--- src/rtl/mem_arbiter_if.sv ---
// rtl/mem_arbiter_if.sv - requester/memory bus bundle for mem_arbiter
// Signal suffixes are relative to the arbiter: _i driven by master, _o driven by the arbiter.
interface mem_arbiter_if #(
  parameter int ADDR_W = 20,
  parameter int LINE_W = 128
);
  logic              ic_rqst_i;
  logic [ADDR_W-1:0] ic_addr_i;
  logic              dc_rqst_i;
  logic              dc_we_i;
  logic [ADDR_W-1:0] dc_addr_i;
  logic [LINE_W-1:0] dc_wdata_i;
  logic              mem_rqst_o;
  logic              mem_we_o;
  logic [ADDR_W-1:0] mem_addr_o;
  logic [LINE_W-1:0] mem_wdata_o;
  logic              mem_ready_i;
  logic [LINE_W-1:0] mem_rdata_i;
  logic              ic_ready_o;
  logic              dc_ready_o;
  logic [ADDR_W-1:0] resp_addr_o;
  logic [LINE_W-1:0] resp_data_o;
  logic              busy_o;

  modport slave (
    input  ic_rqst_i, ic_addr_i, dc_rqst_i, dc_we_i, dc_addr_i, dc_wdata_i,
           mem_ready_i, mem_rdata_i,
    output mem_rqst_o, mem_we_o, mem_addr_o, mem_wdata_o,
           ic_ready_o, dc_ready_o, resp_addr_o, resp_data_o, busy_o
  );

  modport master (
    output ic_rqst_i, ic_addr_i, dc_rqst_i, dc_we_i, dc_addr_i, dc_wdata_i,
           mem_ready_i, mem_rdata_i,
    input  mem_rqst_o, mem_we_o, mem_addr_o, mem_wdata_o,
           ic_ready_o, dc_ready_o, resp_addr_o, resp_data_o, busy_o
  );
endinterface

--- src/rtl/mem_arbiter.sv ---
// rtl/mem_arbiter.sv - icache/dcache line arbiter in front of a single memory port
// ARB_ROUND_ROBIN_EN: alternate grants on contention; undefined gives fixed dcache-first priority.
module mem_arbiter #(
  parameter int ADDR_W = 20,
  parameter int LINE_W = 128
) (
  input logic          clk_i,
  input logic          rst_i,
  mem_arbiter_if.slave bus
);

  typedef enum logic [1:0] {IDLE, BUSY, RESP} state_e;

  state_e            state_q, state_d;
  logic              ic_pend_q, ic_pend_d;
  logic [ADDR_W-1:0] ic_addr_q, ic_addr_d;
  logic              dc_pend_q, dc_pend_d;
  logic              dc_we_q, dc_we_d;
  logic [ADDR_W-1:0] dc_addr_q, dc_addr_d;
  logic [LINE_W-1:0] dc_wdata_q, dc_wdata_d;
  logic              grant_dc_q, grant_dc_d;
  logic [ADDR_W-1:0] resp_addr_q, resp_addr_d;
  logic [LINE_W-1:0] resp_data_q, resp_data_d;
`ifdef ARB_ROUND_ROBIN_EN
  logic              last_dc_q, last_dc_d;
`endif

  logic              pick_dc;
  logic              ic_take;
  logic              dc_take;
  logic [ADDR_W-1:0] cur_addr;
  logic              cur_we;

`ifdef ARB_ROUND_ROBIN_EN
  assign pick_dc = dc_pend_q && (!ic_pend_q || !last_dc_q);
`else
  assign pick_dc = dc_pend_q;
`endif

  // The requester being answered this cycle may re-request; its pending bit is about to clear.
  assign ic_take  = bus.ic_rqst_i && (!ic_pend_q || (state_q == RESP && !grant_dc_q));
  assign dc_take  = bus.dc_rqst_i && (!dc_pend_q || (state_q == RESP && grant_dc_q));
  assign cur_addr = grant_dc_q ? dc_addr_q : ic_addr_q;
  assign cur_we   = grant_dc_q && dc_we_q;

  always_comb begin
    state_d     = state_q;
    ic_pend_d   = ic_pend_q;
    ic_addr_d   = ic_addr_q;
    dc_pend_d   = dc_pend_q;
    dc_we_d     = dc_we_q;
    dc_addr_d   = dc_addr_q;
    dc_wdata_d  = dc_wdata_q;
    grant_dc_d  = grant_dc_q;
    resp_addr_d = resp_addr_q;
    resp_data_d = resp_data_q;
`ifdef ARB_ROUND_ROBIN_EN
    last_dc_d   = last_dc_q;
`endif
    case (state_q)
      IDLE: begin
        if (ic_pend_q || dc_pend_q) begin
          state_d    = BUSY;
          grant_dc_d = pick_dc;
`ifdef ARB_ROUND_ROBIN_EN
          last_dc_d  = pick_dc;
`endif
        end
      end
      BUSY: begin
        if (bus.mem_ready_i) begin
          state_d     = RESP;
          resp_addr_d = cur_addr;
          if (!cur_we) resp_data_d = bus.mem_rdata_i;
        end
      end
      RESP: begin
        state_d = IDLE;
        if (grant_dc_q) dc_pend_d = 1'b0;
        else            ic_pend_d = 1'b0;
      end
      default: state_d = IDLE;
    endcase
    // Captures come after the clear so a re-request in RESP survives.
    if (ic_take) begin
      ic_pend_d = 1'b1;
      ic_addr_d = bus.ic_addr_i;
    end
    if (dc_take) begin
      dc_pend_d  = 1'b1;
      dc_we_d    = bus.dc_we_i;
      dc_addr_d  = bus.dc_addr_i;
      dc_wdata_d = bus.dc_wdata_i;
    end
  end

  always_ff @(posedge clk_i) begin
    if (rst_i) begin
      state_q     <= IDLE;
      ic_pend_q   <= 1'b0;
      ic_addr_q   <= '0;
      dc_pend_q   <= 1'b0;
      dc_we_q     <= 1'b0;
      dc_addr_q   <= '0;
      dc_wdata_q  <= '0;
      grant_dc_q  <= 1'b0;
      resp_addr_q <= '0;
      resp_data_q <= '0;
`ifdef ARB_ROUND_ROBIN_EN
      last_dc_q   <= 1'b1;
`endif
    end else begin
      state_q     <= state_d;
      ic_pend_q   <= ic_pend_d;
      ic_addr_q   <= ic_addr_d;
      dc_pend_q   <= dc_pend_d;
      dc_we_q     <= dc_we_d;
      dc_addr_q   <= dc_addr_d;
      dc_wdata_q  <= dc_wdata_d;
      grant_dc_q  <= grant_dc_d;
      resp_addr_q <= resp_addr_d;
      resp_data_q <= resp_data_d;
`ifdef ARB_ROUND_ROBIN_EN
      last_dc_q   <= last_dc_d;
`endif
    end
  end

  assign bus.mem_rqst_o  = (state_q == BUSY);
  assign bus.mem_we_o    = (state_q == BUSY) && cur_we;
  assign bus.mem_addr_o  = (state_q == BUSY) ? cur_addr : '0;
  assign bus.mem_wdata_o = ((state_q == BUSY) && grant_dc_q) ? dc_wdata_q : '0;
  assign bus.ic_ready_o  = (state_q == RESP) && !grant_dc_q;
  assign bus.dc_ready_o  = (state_q == RESP) && grant_dc_q;
  assign bus.resp_addr_o = resp_addr_q;
  assign bus.resp_data_o = resp_data_q;
  assign bus.busy_o      = (state_q != IDLE);

endmodule

--- src/flat_wrapper.sv ---
// flat-port wrapper written by rule: the top's interface ports become plain ports
module mem_arbiter_flat 
#(
  parameter int ADDR_W = 20,
  parameter int LINE_W = 128
)
  (clk_i, rst_i, bus_ic_rqst_i, bus_ic_addr_i, bus_dc_rqst_i, bus_dc_we_i, bus_dc_addr_i, bus_dc_wdata_i, bus_mem_ready_i, bus_mem_rdata_i, bus_mem_rqst_o, bus_mem_we_o, bus_mem_addr_o, bus_mem_wdata_o, bus_ic_ready_o, bus_dc_ready_o, bus_resp_addr_o, bus_resp_data_o, bus_busy_o);
  mem_arbiter_if #(.ADDR_W(ADDR_W), .LINE_W(LINE_W)) bus_i ();
  input logic clk_i;
  input logic rst_i;
  input wire logic [$bits(bus_i.ic_rqst_i)-1:0] bus_ic_rqst_i;
  input wire logic [$bits(bus_i.ic_addr_i)-1:0] bus_ic_addr_i;
  input wire logic [$bits(bus_i.dc_rqst_i)-1:0] bus_dc_rqst_i;
  input wire logic [$bits(bus_i.dc_we_i)-1:0] bus_dc_we_i;
  input wire logic [$bits(bus_i.dc_addr_i)-1:0] bus_dc_addr_i;
  input wire logic [$bits(bus_i.dc_wdata_i)-1:0] bus_dc_wdata_i;
  input wire logic [$bits(bus_i.mem_ready_i)-1:0] bus_mem_ready_i;
  input wire logic [$bits(bus_i.mem_rdata_i)-1:0] bus_mem_rdata_i;
  output wire logic [$bits(bus_i.mem_rqst_o)-1:0] bus_mem_rqst_o;
  output wire logic [$bits(bus_i.mem_we_o)-1:0] bus_mem_we_o;
  output wire logic [$bits(bus_i.mem_addr_o)-1:0] bus_mem_addr_o;
  output wire logic [$bits(bus_i.mem_wdata_o)-1:0] bus_mem_wdata_o;
  output wire logic [$bits(bus_i.ic_ready_o)-1:0] bus_ic_ready_o;
  output wire logic [$bits(bus_i.dc_ready_o)-1:0] bus_dc_ready_o;
  output wire logic [$bits(bus_i.resp_addr_o)-1:0] bus_resp_addr_o;
  output wire logic [$bits(bus_i.resp_data_o)-1:0] bus_resp_data_o;
  output wire logic [$bits(bus_i.busy_o)-1:0] bus_busy_o;
  assign bus_i.ic_rqst_i = bus_ic_rqst_i;
  assign bus_i.ic_addr_i = bus_ic_addr_i;
  assign bus_i.dc_rqst_i = bus_dc_rqst_i;
  assign bus_i.dc_we_i = bus_dc_we_i;
  assign bus_i.dc_addr_i = bus_dc_addr_i;
  assign bus_i.dc_wdata_i = bus_dc_wdata_i;
  assign bus_i.mem_ready_i = bus_mem_ready_i;
  assign bus_i.mem_rdata_i = bus_mem_rdata_i;
  assign bus_mem_rqst_o = bus_i.mem_rqst_o;
  assign bus_mem_we_o = bus_i.mem_we_o;
  assign bus_mem_addr_o = bus_i.mem_addr_o;
  assign bus_mem_wdata_o = bus_i.mem_wdata_o;
  assign bus_ic_ready_o = bus_i.ic_ready_o;
  assign bus_dc_ready_o = bus_i.dc_ready_o;
  assign bus_resp_addr_o = bus_i.resp_addr_o;
  assign bus_resp_data_o = bus_i.resp_data_o;
  assign bus_busy_o = bus_i.busy_o;
  mem_arbiter #(.ADDR_W(ADDR_W), .LINE_W(LINE_W)) u_core (.clk_i(clk_i), .rst_i(rst_i), .bus(bus_i));
endmodule
--- config.mk ---
export PLATFORM = ihp-sg13g2
export DESIGN_NAME = mem_arbiter_flat
export DESIGN_NICKNAME = d
export VERILOG_FILES = /design/src/rtl/mem_arbiter_if.sv /design/src/rtl/mem_arbiter.sv /design/src/flat_wrapper.sv
export SDC_FILE = /design/constraint.sdc
export NUM_CORES = 1
export LEC_CHECK = 0
export BUFFER_PORTS_ARGS = -buffer_cell sg13g2_buf_2
export CAP_MARGIN = 20
export CORE_MARGIN = 22
export CORE_UTILIZATION = 57
export DETAILED_ROUTE_END_ITERATION = 7
export GPL_TIMING_DRIVEN = 1
export PLACE_DENSITY = 0.9
export SYNTH_ARGS = -nofsm -noshare
export SYNTH_HDL_FRONTEND = slang
export SYNTH_SLANG_ARGS = --single-unit
--- constraint.sdc ---
create_clock -name clk_i -period 2.5 [get_ports clk_i]
set_input_delay 0.125 -clock clk_i [delete_from_list [all_inputs] [get_ports clk_i]]
set_output_delay 0.125 -clock clk_i [all_outputs]
set_load 0.01 [all_outputs]
==> metrics, run 1 <==
Worst EP arrival=between 1.5 and 2 ns; VDD IR max=5.64 mV; final setup TNS=0 ns; Warnings, synthesis=1; crit path cell chain=nor2b_1 -> and2_1 -> buf_2 -> buf_1 -> buf_1 -> and2_1 -> buf_2; #FFs+latches synth=322; clock transition at the registers of the reported paths=0.03 ns; Buf+Inv Stages, Crit Path=4; Tapcells=0; wire length of the first global-routing pass=116000 microns; Inst Count DP=approximately 2600; total CTS buffers=50; final-report hold violation count=0; max_cap viols=0; CP startpoint kind=flip-flop; slowest cell on the critical path=and2_1; WS Path Type=reg2out; Port-buffer cells=602; synth unique cells=22; core area=approximately 54000 sq um; Synth Instances=1609; drt drc=0; Die H=278 microns; number of routed nets with antenna violations=0; Rel. slew slack=79.3%; die footprint=77100 sq um; status=finished clean; RSZ-0062 raised after global routing=false; Hold Slack=roughly 0.042 ns; delay-heaviest family, CP=buffers and inverters; Power Dens Cells=328 nW/um^2; starting density of the core=57.9%; Clock Tree Buf Depth=3; Worst-Skew Late Latency=0.32 ns; HP Class=in2reg; Slew @ Worst Pin=0.520 ns; clock sink total=322; crit share post-route=74.8%; pin count of the biggest net entering global routing=9; Layout Cells excl Fill=2649; share of cells above drive strength 1=25.3%; # rows=61; antenna diode count=0; total grt overflow=0; gp weighted congestion=0.647; initial antenna violation count=0; Clock Skew=0.0135 ns; TritonCTS clock tree=built; Achievable Freq=approximately 540 MHz; total power=roughly 0.013 W; Critical Path RT=roughly 2.4 ns; routed vias=14055; DRT iter0 DRCs=720; Layout Nets=2945; drt pass-1 iters=4; Period minus WS final=1.87 ns; Layout area overhead=30.9%; CP peak stage delay=0.27 ns; register area share after synthesis=50.7%; mapped cell area=31100 sq um; CTS H-tree depth=3; Ports=603; crit path max fanout=8; Syn Area/Cell=19.3 sq um; gr usage total=between 10% and 20%; Die W=278 microns; Slew Limit Fails=0; max-fanout violation count=0; clock root buffer=buf_8; vias in the first global route=14851; Total Wirelength=80600 microns; Final Core Density=75.8%; hpwl dp=between 60000 and 70000 microns; DR vias/cell=5.31; Leakage=about 1100 nW; Avg WL per Cell=between 30 and 40 microns; CP endpoint kind=output port; endpoints failing setup=0
area by class of cell:
| class | count | area (sq um) |
|---|---|---|
| Tie cell | 322 | 2340 |
| Inverter | 26 | 142 |
| Clock buffer | 58 | 2430 |
| Sequential cell | 322 | 15800 |
| Fill cell | 2130 | 13000 |
| Multi-Input combinational cell | 1124 | 13100 |
| Timing Repair Buffer | 797 | 6940 |
cells in the final DEF, fill, tap and decap left out, types with 23 or more instances in the layout:
| master | instances |
|---|---|
| buf_2 | 609 |
| nor2b_1 | 595 |
| dfrbpq_1 | 322 |
| tiehi | 322 |
| mux2_1 | 317 |
| buf_1 | 184 |
| and2_1 | 151 |
| buf_16 | 49 |
| inv_1 | 26 |
| o21ai_1 | 23 |
logic make-up after synthesis:
| kind of cell | count (synthesis) | share of synthesized area [%] |
|---|---|---|
| and+or+nand+nor | 779 | 22.8 |
| buffers and inverters | 162 | 7.12 |
| AOI/OAI and AO/OA | 28 | 0.851 |
| DFF | 322 | 50.7 |
| other | 1 | 0.0233 |
| muxes | 317 | 18.5 |
report_power, final:
part	total (W)	switching (W)	internal, W
clock	0.00465	0.00156	0.00309
combinational	0.00126	0.000555	0.000704
sequential	0.00744	0.000108	0.00733
total	0.0133	0.00222	0.0111
registers in the layout, summed over array words and instances (netlist names):
| register | flops |
|---|---|
| u_core.bus.resp_data_o | 128 |
| u_core.dc_wdata_q | 128 |
| u_core.bus.resp_addr_o | 20 |
| u_core.dc_addr_q | 20 |
| u_core.ic_addr_q | 20 |
| u_core.state_q | 2 |
| u_core.dc_pend_q | 1 |
| u_core.dc_we_q | 1 |
| u_core.grant_dc_q | 1 |
| u_core.ic_pend_q | 1 |
worst register-to-register path, stage delays in order (launching register included):
cell and delay [ns]:
dfrbpq_1 0.26, buf_1 0.21, buf_1 0.20, a21oi_2 0.30, buf_1 0.25, buf_1 0.28, mux2_1 0.23
metrics by stage:
step	area (sq um)	setup slack [ns]
global placement	38300	0.813
floorplan	33500	1.45
detailed placement	38300	0.726
global route	40700	0.469
CTS	40700	0.614
finish	40700	0.631
worst paths after layout:
check        cells after the start  slack [ns]                       start                    endpoint
max                              7        0.63           u_core.state_q[0]         bus_mem_wdata_o[64]
min                              3        0.04             bus_mem_ready_i           u_core.state_q[1]
min reg2reg                      2        0.31  u_core.bus.resp_addr_o[18]  u_core.bus.resp_addr_o[18]
max reg2reg                      6        0.65           u_core.grant_dc_q  u_core.bus.resp_data_o[75]
repair_timing:
action	CTS	global route
setup buffers	0	0
gates resized for setup	0	0
hold buffers	2	0
hold endpoints to repair	2	0
Yosys cell counts, drive strengths merged:
cell    instances  share of area [%]
nand3b          2              0.082
nor2            3              0.070
inv            26               0.45
or2             2              0.058
mux2          317                 18
o21ai          23               0.67
a21oi           5               0.18
and2          151                4.4
nor4            1              0.035
nand2           1              0.023
nand2b          3              0.087
nand4          20               0.70
tiehi           1              0.023
dfrbpq        322                 51
nor3            1              0.029
nor2b         595                 17
buf           136                6.7
layer usage:
metal   vias to the layer above  global-route usage [%]  wire length (microns)
Metal2                     6534                    32.3                  41300
Metal4                        0                   0.465                   2420
Metal1                     7196                       -                      -
Metal3                      325                    21.5                  36800
Metal5                        -                       0                      0
No activity file was read; power rests on OpenSTA's default activity.
==> run 2, diff against run 1 <==
--- a/config.mk
+++ b/config.mk
@@ -8,10 +8,10 @@
 export BUFFER_PORTS_ARGS = -buffer_cell sg13g2_buf_2
 export CAP_MARGIN = 20
 export CORE_MARGIN = 22
-export CORE_UTILIZATION = 57
+export CORE_UTILIZATION = 53
 export DETAILED_ROUTE_END_ITERATION = 7
 export GPL_TIMING_DRIVEN = 1
-export PLACE_DENSITY = 0.9
+export PLACE_DENSITY = 0.84
 export SYNTH_ARGS = -nofsm -noshare
 export SYNTH_HDL_FRONTEND = slang
 export SYNTH_SLANG_ARGS = --single-unit
==> constraint.sdc (replaced) <==
create_clock -name clk_i -period 1.81 [get_ports clk_i]
set_input_delay 0.0905 -clock clk_i [delete_from_list [all_inputs] [get_ports clk_i]]
set_output_delay 0.0905 -clock clk_i [all_outputs]
set_load 0.01 [all_outputs]
==> run 2 against run 1 <==
Compared with the run above: final area up 2.7%; first-iteration DRC count up 1.4%; clock power up 38%; non-clock buffer count up 65; worst hold slack worse by 0.0082 ns; total power up 39%; critical path depth down 1; clock-buffer cell count unchanged; flip-flop and latch count unchanged; global-route usage down 1.3 points; clock skew down 0.0037 ns; final cell count up 2.5%.
==> metrics, run 2 (same netlist as run 1, synthesis figures left out) <==
Buf+Inv Stages, Crit Path=4 (unchanged); DRT iter0 DRCs=730 (+1.4%); clock sink total=322 (unchanged); initial antenna violation count=0 (unchanged); slowest cell on the critical path=buf_1; Layout Nets=3010 (+2.2%); hpwl dp=64800 microns (-2.4%); RSZ-0062 raised after global routing=false; HP Class=in2reg; Clock Tree Buf Depth=3 (unchanged); Switching Share=16.4% (-0.22 points); CP endpoint kind=output port; Tapcells=0 (unchanged); reg-to-reg slack, setup=0.31 ns (-0.34 ns); starting density of the core=54.0% (-3.8 points); worst r2r src=u_core.state_q[0]; CP peak stage delay=0.24 ns (-0.03 ns); TritonCTS clock tree=built; total grt overflow=0 (unchanged); Worst Setup SP=u_core.grant_dc_q; Rel. slew slack=84.9% (+5.7 points); routed vias=13806 (-1.8%); core area=57600 sq um (+7.1%); CP startpoint kind=flip-flop; Slew @ Worst Pin=0.378 ns (-0.142 ns); crit path max fanout=8 (unchanged); die footprint=82000 sq um (+6.3%); clock root buffer=buf_8; VDD IR max=7.53 mV (+33%); Total Wirelength=78600 microns (-2.5%); wire length of the first global-routing pass=111000 microns (-4.1%); WS Path Type=reg2out; beginning of the worst hold path=bus_dc_addr_i[4]; Hold Slack=0.0334 ns (-0.00824 ns); Period minus WS final=1.66 ns; GRT Metal2 Usage=28.0% (-4.3 points); vias in the first global route=14748 (-0.69%); Top Usage Layer GRT=Metal2; final setup TNS=0 ns (unchanged); Clock Skew=0.00971 ns (-0.00374 ns); # rows=63 (+3.3%); Fillers=2424 (+14%); Power Dens Cells=442 nW/um^2 (+35%); clock transition at the registers of the reported paths=0.03 ns (about the same); Ports=603 (unchanged); total power=0.0185 W (+39%); Slew Limit Fails=0 (unchanged); Worst-Skew Late Latency=0.32 ns (about the same); internal power=0.0155 W (+39%); most frequent cells in the layout=buf_2 (628), nor2b_1 (595), dfrbpq_1 (322), tiehi (322), mux2_1 (317); Port-buffer cells=602 (unchanged); Seq pwr share=55.5% (-0.2 points); share of cells above drive strength 1=25.9% (+0.61 points); drt pass-1 iters=5 (+1); antenna diode count=0 (unchanged); delay-heaviest family, CP=buffers and inverters; most common cell after layout, fill and taps aside=buf_2; drt drc=0 (unchanged); Comb power frac=9.9% (+0.5 points); final-report hold violation count=0 (unchanged); gr usage total=12.0% (-1.3 points); status=finished clean; Metal3 Track Usage GR=20.3% (-1.2 points); total CTS buffers=50 (unchanged); Leakage=1330 nW (+16%); Avg WL per Cell=29.0 microns (-4.8%); crit share post-route=91.7%; Metal4 usage=0.361% (-0.10 points); gp weighted congestion=0.651 (+0.63%); clock share of power=34.6% (-0.2 points); crit path cell chain=buf_1 -> buf_1 -> buf_1 -> mux2_1 -> and2_1 -> buf_2; Worst EP arrival=1.57 ns (-0.17 ns); CTS H-tree depth=3 (unchanged); Critical Path RT=1.72 ns (-0.66 ns); Die W=286 microns (+3.1%); DR vias/cell=5.09 (-4.1%); max_cap viols=0 (unchanged); Layout area overhead=34.5%; number of routed nets with antenna violations=0 (unchanged); Die H=286 microns (+3.1%); max-fanout violation count=0 (unchanged); pin count of the biggest net entering global routing=9 (unchanged); Worst path most repeated cell=buf_1; endpoints failing setup=0 (unchanged); Achievable Freq=around 600 MHz; # Post-CTS Setup Buffers=0 (unchanged); Net Sw Power=0.00303 W (+37%)
run 2: changes by cell type in the layout (fill, tap and decap cells not counted), sizes merged:
cell and change:
buf +17, dlygate4sd3 +48
run 2: power by group through the flow:
stage	clock, W	combinational, W	sequential [W]
global placement	0	0.00168	0.0103
global route	0.00668	0.00196	0.0103
floorplan	0	0.00124	0.0103
CTS	0.00643	0.00176	0.0103
finish	0.00640	0.00182	0.0103
detailed placement	0	0.00172	0.0103
run 2: layer usage:
metal   wire length, microns  up-vias  share of wire [%]
Metal5                     0        -                  0
Metal2                 40200     6270                 51
Metal4                  1680        0                2.1
Metal1                     -     7322                  -
Metal3                 36700      214                 47
run 2: path summary, 6_finish.rpt:
kind	cells past startpoint	to
max	6	bus_mem_addr_o[12]
min	3	u_core.dc_addr_q[4]
max reg2reg	5	u_core.bus.resp_data_o[57]
min reg2reg	2	u_core.bus.resp_addr_o[7]
run 2: worst reg2reg max path: cells and delay by family, from the launching register on:
family,cells,stage delay [ns]
muxes,1,0.20
AOI/OAI and AO/OA,1,0.37
buffers and inverters,2,0.35
and+or+nand+nor,1,0.22
DFF,1,0.24
run 2: per-stage QoR:
| step | cells | cell area [sq um] | util, % | setup WS (ns) |
|---|---|---|---|---|
| finish | 2714 | 41900 | 72.6 | 0.150 |
| global route | 2714 | 41900 | 72.6 | 0.0234 |
| CTS | 2683 | 41300 | 71.8 | 0.0585 |
| detailed placement | 2606 | 38600 | 67.0 | 0.334 |
| global placement | 2604 | 38600 | 67.0 | 0.433 |
| floorplan | 1930 | 33500 | - | 0.759 |
run 2: cell type report:
type / count / area, sq um / share of cell area, %
repair buffers: 862 / 8040 / 19.2
flip-flops and latches: 322 / 15800 / 37.7
multi-input cells: 1124 / 13100 / 31.4
clock buffers: 58 / 2430 / 5.82
tie cells: 322 / 2340 / 5.58
inverters: 26 / 142 / 0.338
run 2: what timing repair did:
action                                  4_1_cts  5_1_grt
endpoints found under the setup margin        0       24
resized for setup                             0        3
hold buffers                                 19       31
hold endpoints to repair                     19       31
==> run 3, diff against run 2 <==
==> constraint.sdc (replaced) <==
create_clock -name clk_i -period 1.81 [get_ports clk_i]
set_input_delay 0.0905 -clock clk_i [delete_from_list [all_inputs] [get_ports clk_i]]
set_output_delay 0.0905 -clock clk_i [all_outputs]
set_load 0.02 [all_outputs]
==> run 3 against run 2 <==
Compared with the run above: first-iteration DRC count is 7.9% higher; global-route usage is 0.52 points higher; final cell count is 0.52% higher; worst hold slack worse by 0.0054 ns; flip-flop and latch count stayed put; sequential power hardly changed; register-to-register slack worse by 0.05 ns; setup slack worse by 0.033 ns.
==> metrics, run 3 (same netlist as run 1, synthesis figures left out) <==
Worst EP arrival=1.60 ns (+0.03 ns); Port-buffer cells=602 (unchanged); crit share post-route=93.5% (+1.8 points); # Post-CTS Setup Buffers=0 (unchanged); HP Class=in2reg; antenna diode count=0 (unchanged); die footprint=82000 sq um (unchanged); vias in the first global route=14900 (+1.0%); final-report hold violation count=0 (unchanged); Total Wirelength=82800 microns (+5.4%); internal power=0.0155 W (+0.15%); slowest cell on the critical path=buf_1; reg-to-reg slack, setup=0.26 ns (-0.05 ns); DRT iter0 DRCs=788 (+7.9%); max_cap viols=0 (unchanged); total grt overflow=0 (unchanged); Rel. slew slack=84.6% (-0.38 points); Slew Limit Fails=0 (unchanged); hpwl dp=65700 microns (+1.5%); DR vias/cell=5.26 (+3.3%); share of cells above drive strength 1=25.8% (-0.13 points); crit path cell chain=buf_1 -> and2_1 -> buf_2 -> buf_2 -> buf_1 -> and2_1 -> buf_2; Worst-Skew Late Latency=0.32 ns (about the same); total CTS buffers=50 (unchanged); Worst path most repeated cell=buf_2; Leakage=1330 nW (about the same); Die W=286 microns (unchanged); Avg WL per Cell=30.4 microns (+4.9%); number of routed nets with antenna violations=0 (unchanged); crit path max fanout=8 (unchanged); Clock Tree Buf Depth=3 (unchanged); Layout area overhead=35.4%; # rows=63 (unchanged); clock root buffer=buf_8; register area=15800 sq um (unchanged); TritonCTS clock tree=built; drt drc=0 (unchanged); Ports=603 (unchanged); initial antenna violation count=0 (unchanged); Seq pwr share=55.1% (-0.4 points); Achievable Freq=591 MHz (-1.9%); starting density of the core=54.0% (unchanged); Switching Share=17.0% (+0.57 points); wire length of the first global-routing pass=116000 microns (+3.9%); most common cell after layout, fill and taps aside=buf_2; CP endpoint kind=output port; clock sink total=322 (unchanged); Tapcells=0 (unchanged); pin count of the biggest net entering global routing=9 (unchanged); clock share of power=34.5% (about the same); CP peak stage delay=0.21 ns (-0.03 ns); Clock Skew=0.0126 ns (+0.00292 ns); CTS H-tree depth=3 (unchanged); VDD IR max=7.43 mV (-1.3%); Comb power frac=10.4% (+0.5 points); endpoints failing setup=0 (unchanged); multi-input logic area=13100 sq um (about the same); Net Sw Power=0.00316 W (+4.3%); WS Path Type=reg2out; clock transition at the registers of the reported paths=0.03 ns (about the same); Layout Nets=3024 (+0.47%); most frequent cells in the layout=buf_2 (628), nor2b_1 (594), dfrbpq_1 (322), tiehi (322), mux2_1 (317); Hold Slack=0.0280 ns (-0.00539 ns); gp weighted congestion=0.658 (+1.1%); Period minus WS final=1.69 ns (+0.0326 ns); Slew @ Worst Pin=0.387 ns (+0.00945 ns); final setup TNS=0 ns (unchanged); routed vias=14341 (+3.9%); Power Dens Cells=443 nW/um^2 (+0.17%); max-fanout violation count=0 (unchanged); drt pass-1 iters=5 (unchanged); gr usage total=12.5% (+0.52 points); CP startpoint kind=flip-flop; Critical Path RT=1.72 ns (about the same); core area=57600 sq um (unchanged); Die H=286 microns (unchanged); Fillers=2348 (-3.1%); status=finished clean
## run 3: cell count changes in the layout (fill, tap and decap cells not counted)
cell,previous run,this run
nor2b_2,0,1
dlygate4sd3_1,50,67
buf_1,169,166
and2_2,1,0
buf_16,49,50
buf_8,18,17
nor2b_1,595,594
and2_1,150,151
## run 3: timing repair
item / CTS / global route
hold buffers: 45 / 22
resized for setup: 0 / 6
hold endpoints to repair: 45 / 22
setup endpoints to repair: 0 / 87
## run 3: area by class of cell
| class | instances | share of cell area, % |
|---|---|---|
| sequential | 322 | 37.4 |
| multi-input combinational | 1124 | 31.2 |
| timing repair buffer | 876 | 19.7 |
| clock buffer | 58 | 5.78 |
| tie | 322 | 5.55 |
| inverter | 26 | 0.336 |
## run 3: metrics by stage
step	std cells	power, W	util [%]	cell area [sq um]	setup slack [ns]
2_1_floorplan	1930	0.0116	-	33500	0.759
3_3_place_gp	2602	0.0121	67.0	38600	0.430
3_5_place_dp	2603	0.0121	67.0	38600	0.288
4_1_cts	2706	0.0186	72.5	41800	0.0338
5_1_grt	2728	0.0191	73.1	42100	-0.0278
6_report	2728	0.0186	73.1	42100	0.117
## run 3: layer usage
layer	global-route usage, %	routed length [microns]	up-vias
Metal3	20.0	36700	439
Metal2	30.4	42300	6550
Metal5	0	41	-
Metal4	0.748	3800	4
Metal1	-	-	7348
## run 3: worst max-delay path, delay by kind of cell, from the launching register on
family / cells / cell delay (ns)
and+or+nand+nor: 2 / 0.29
DFF: 1 / 0.18
buffers and inverters: 5 / 0.79
## run 3: power by group through the flow
stage               Combinational (W)  Sequential [W]  Clock (W)
global route                  0.00207          0.0103    0.00671
global placement              0.00175          0.0103          0
floorplan                     0.00125          0.0104          0
detailed placement            0.00180          0.0103          0
CTS                           0.00187          0.0103    0.00644
finish                        0.00194          0.0103    0.00643
## run 3: worst paths after layout
path / startpoint / to / depth (start not counted)
max: u_core.grant_dc_q / bus_mem_wdata_o[61] / 7
min: bus_dc_wdata_i[46] / u_core.dc_wdata_q[46] / 3
max reg2reg: u_core.state_q[1] / u_core.dc_wdata_q[97] / 6
min reg2reg: u_core.bus.resp_addr_o[6] / u_core.bus.resp_addr_o[6] / 2
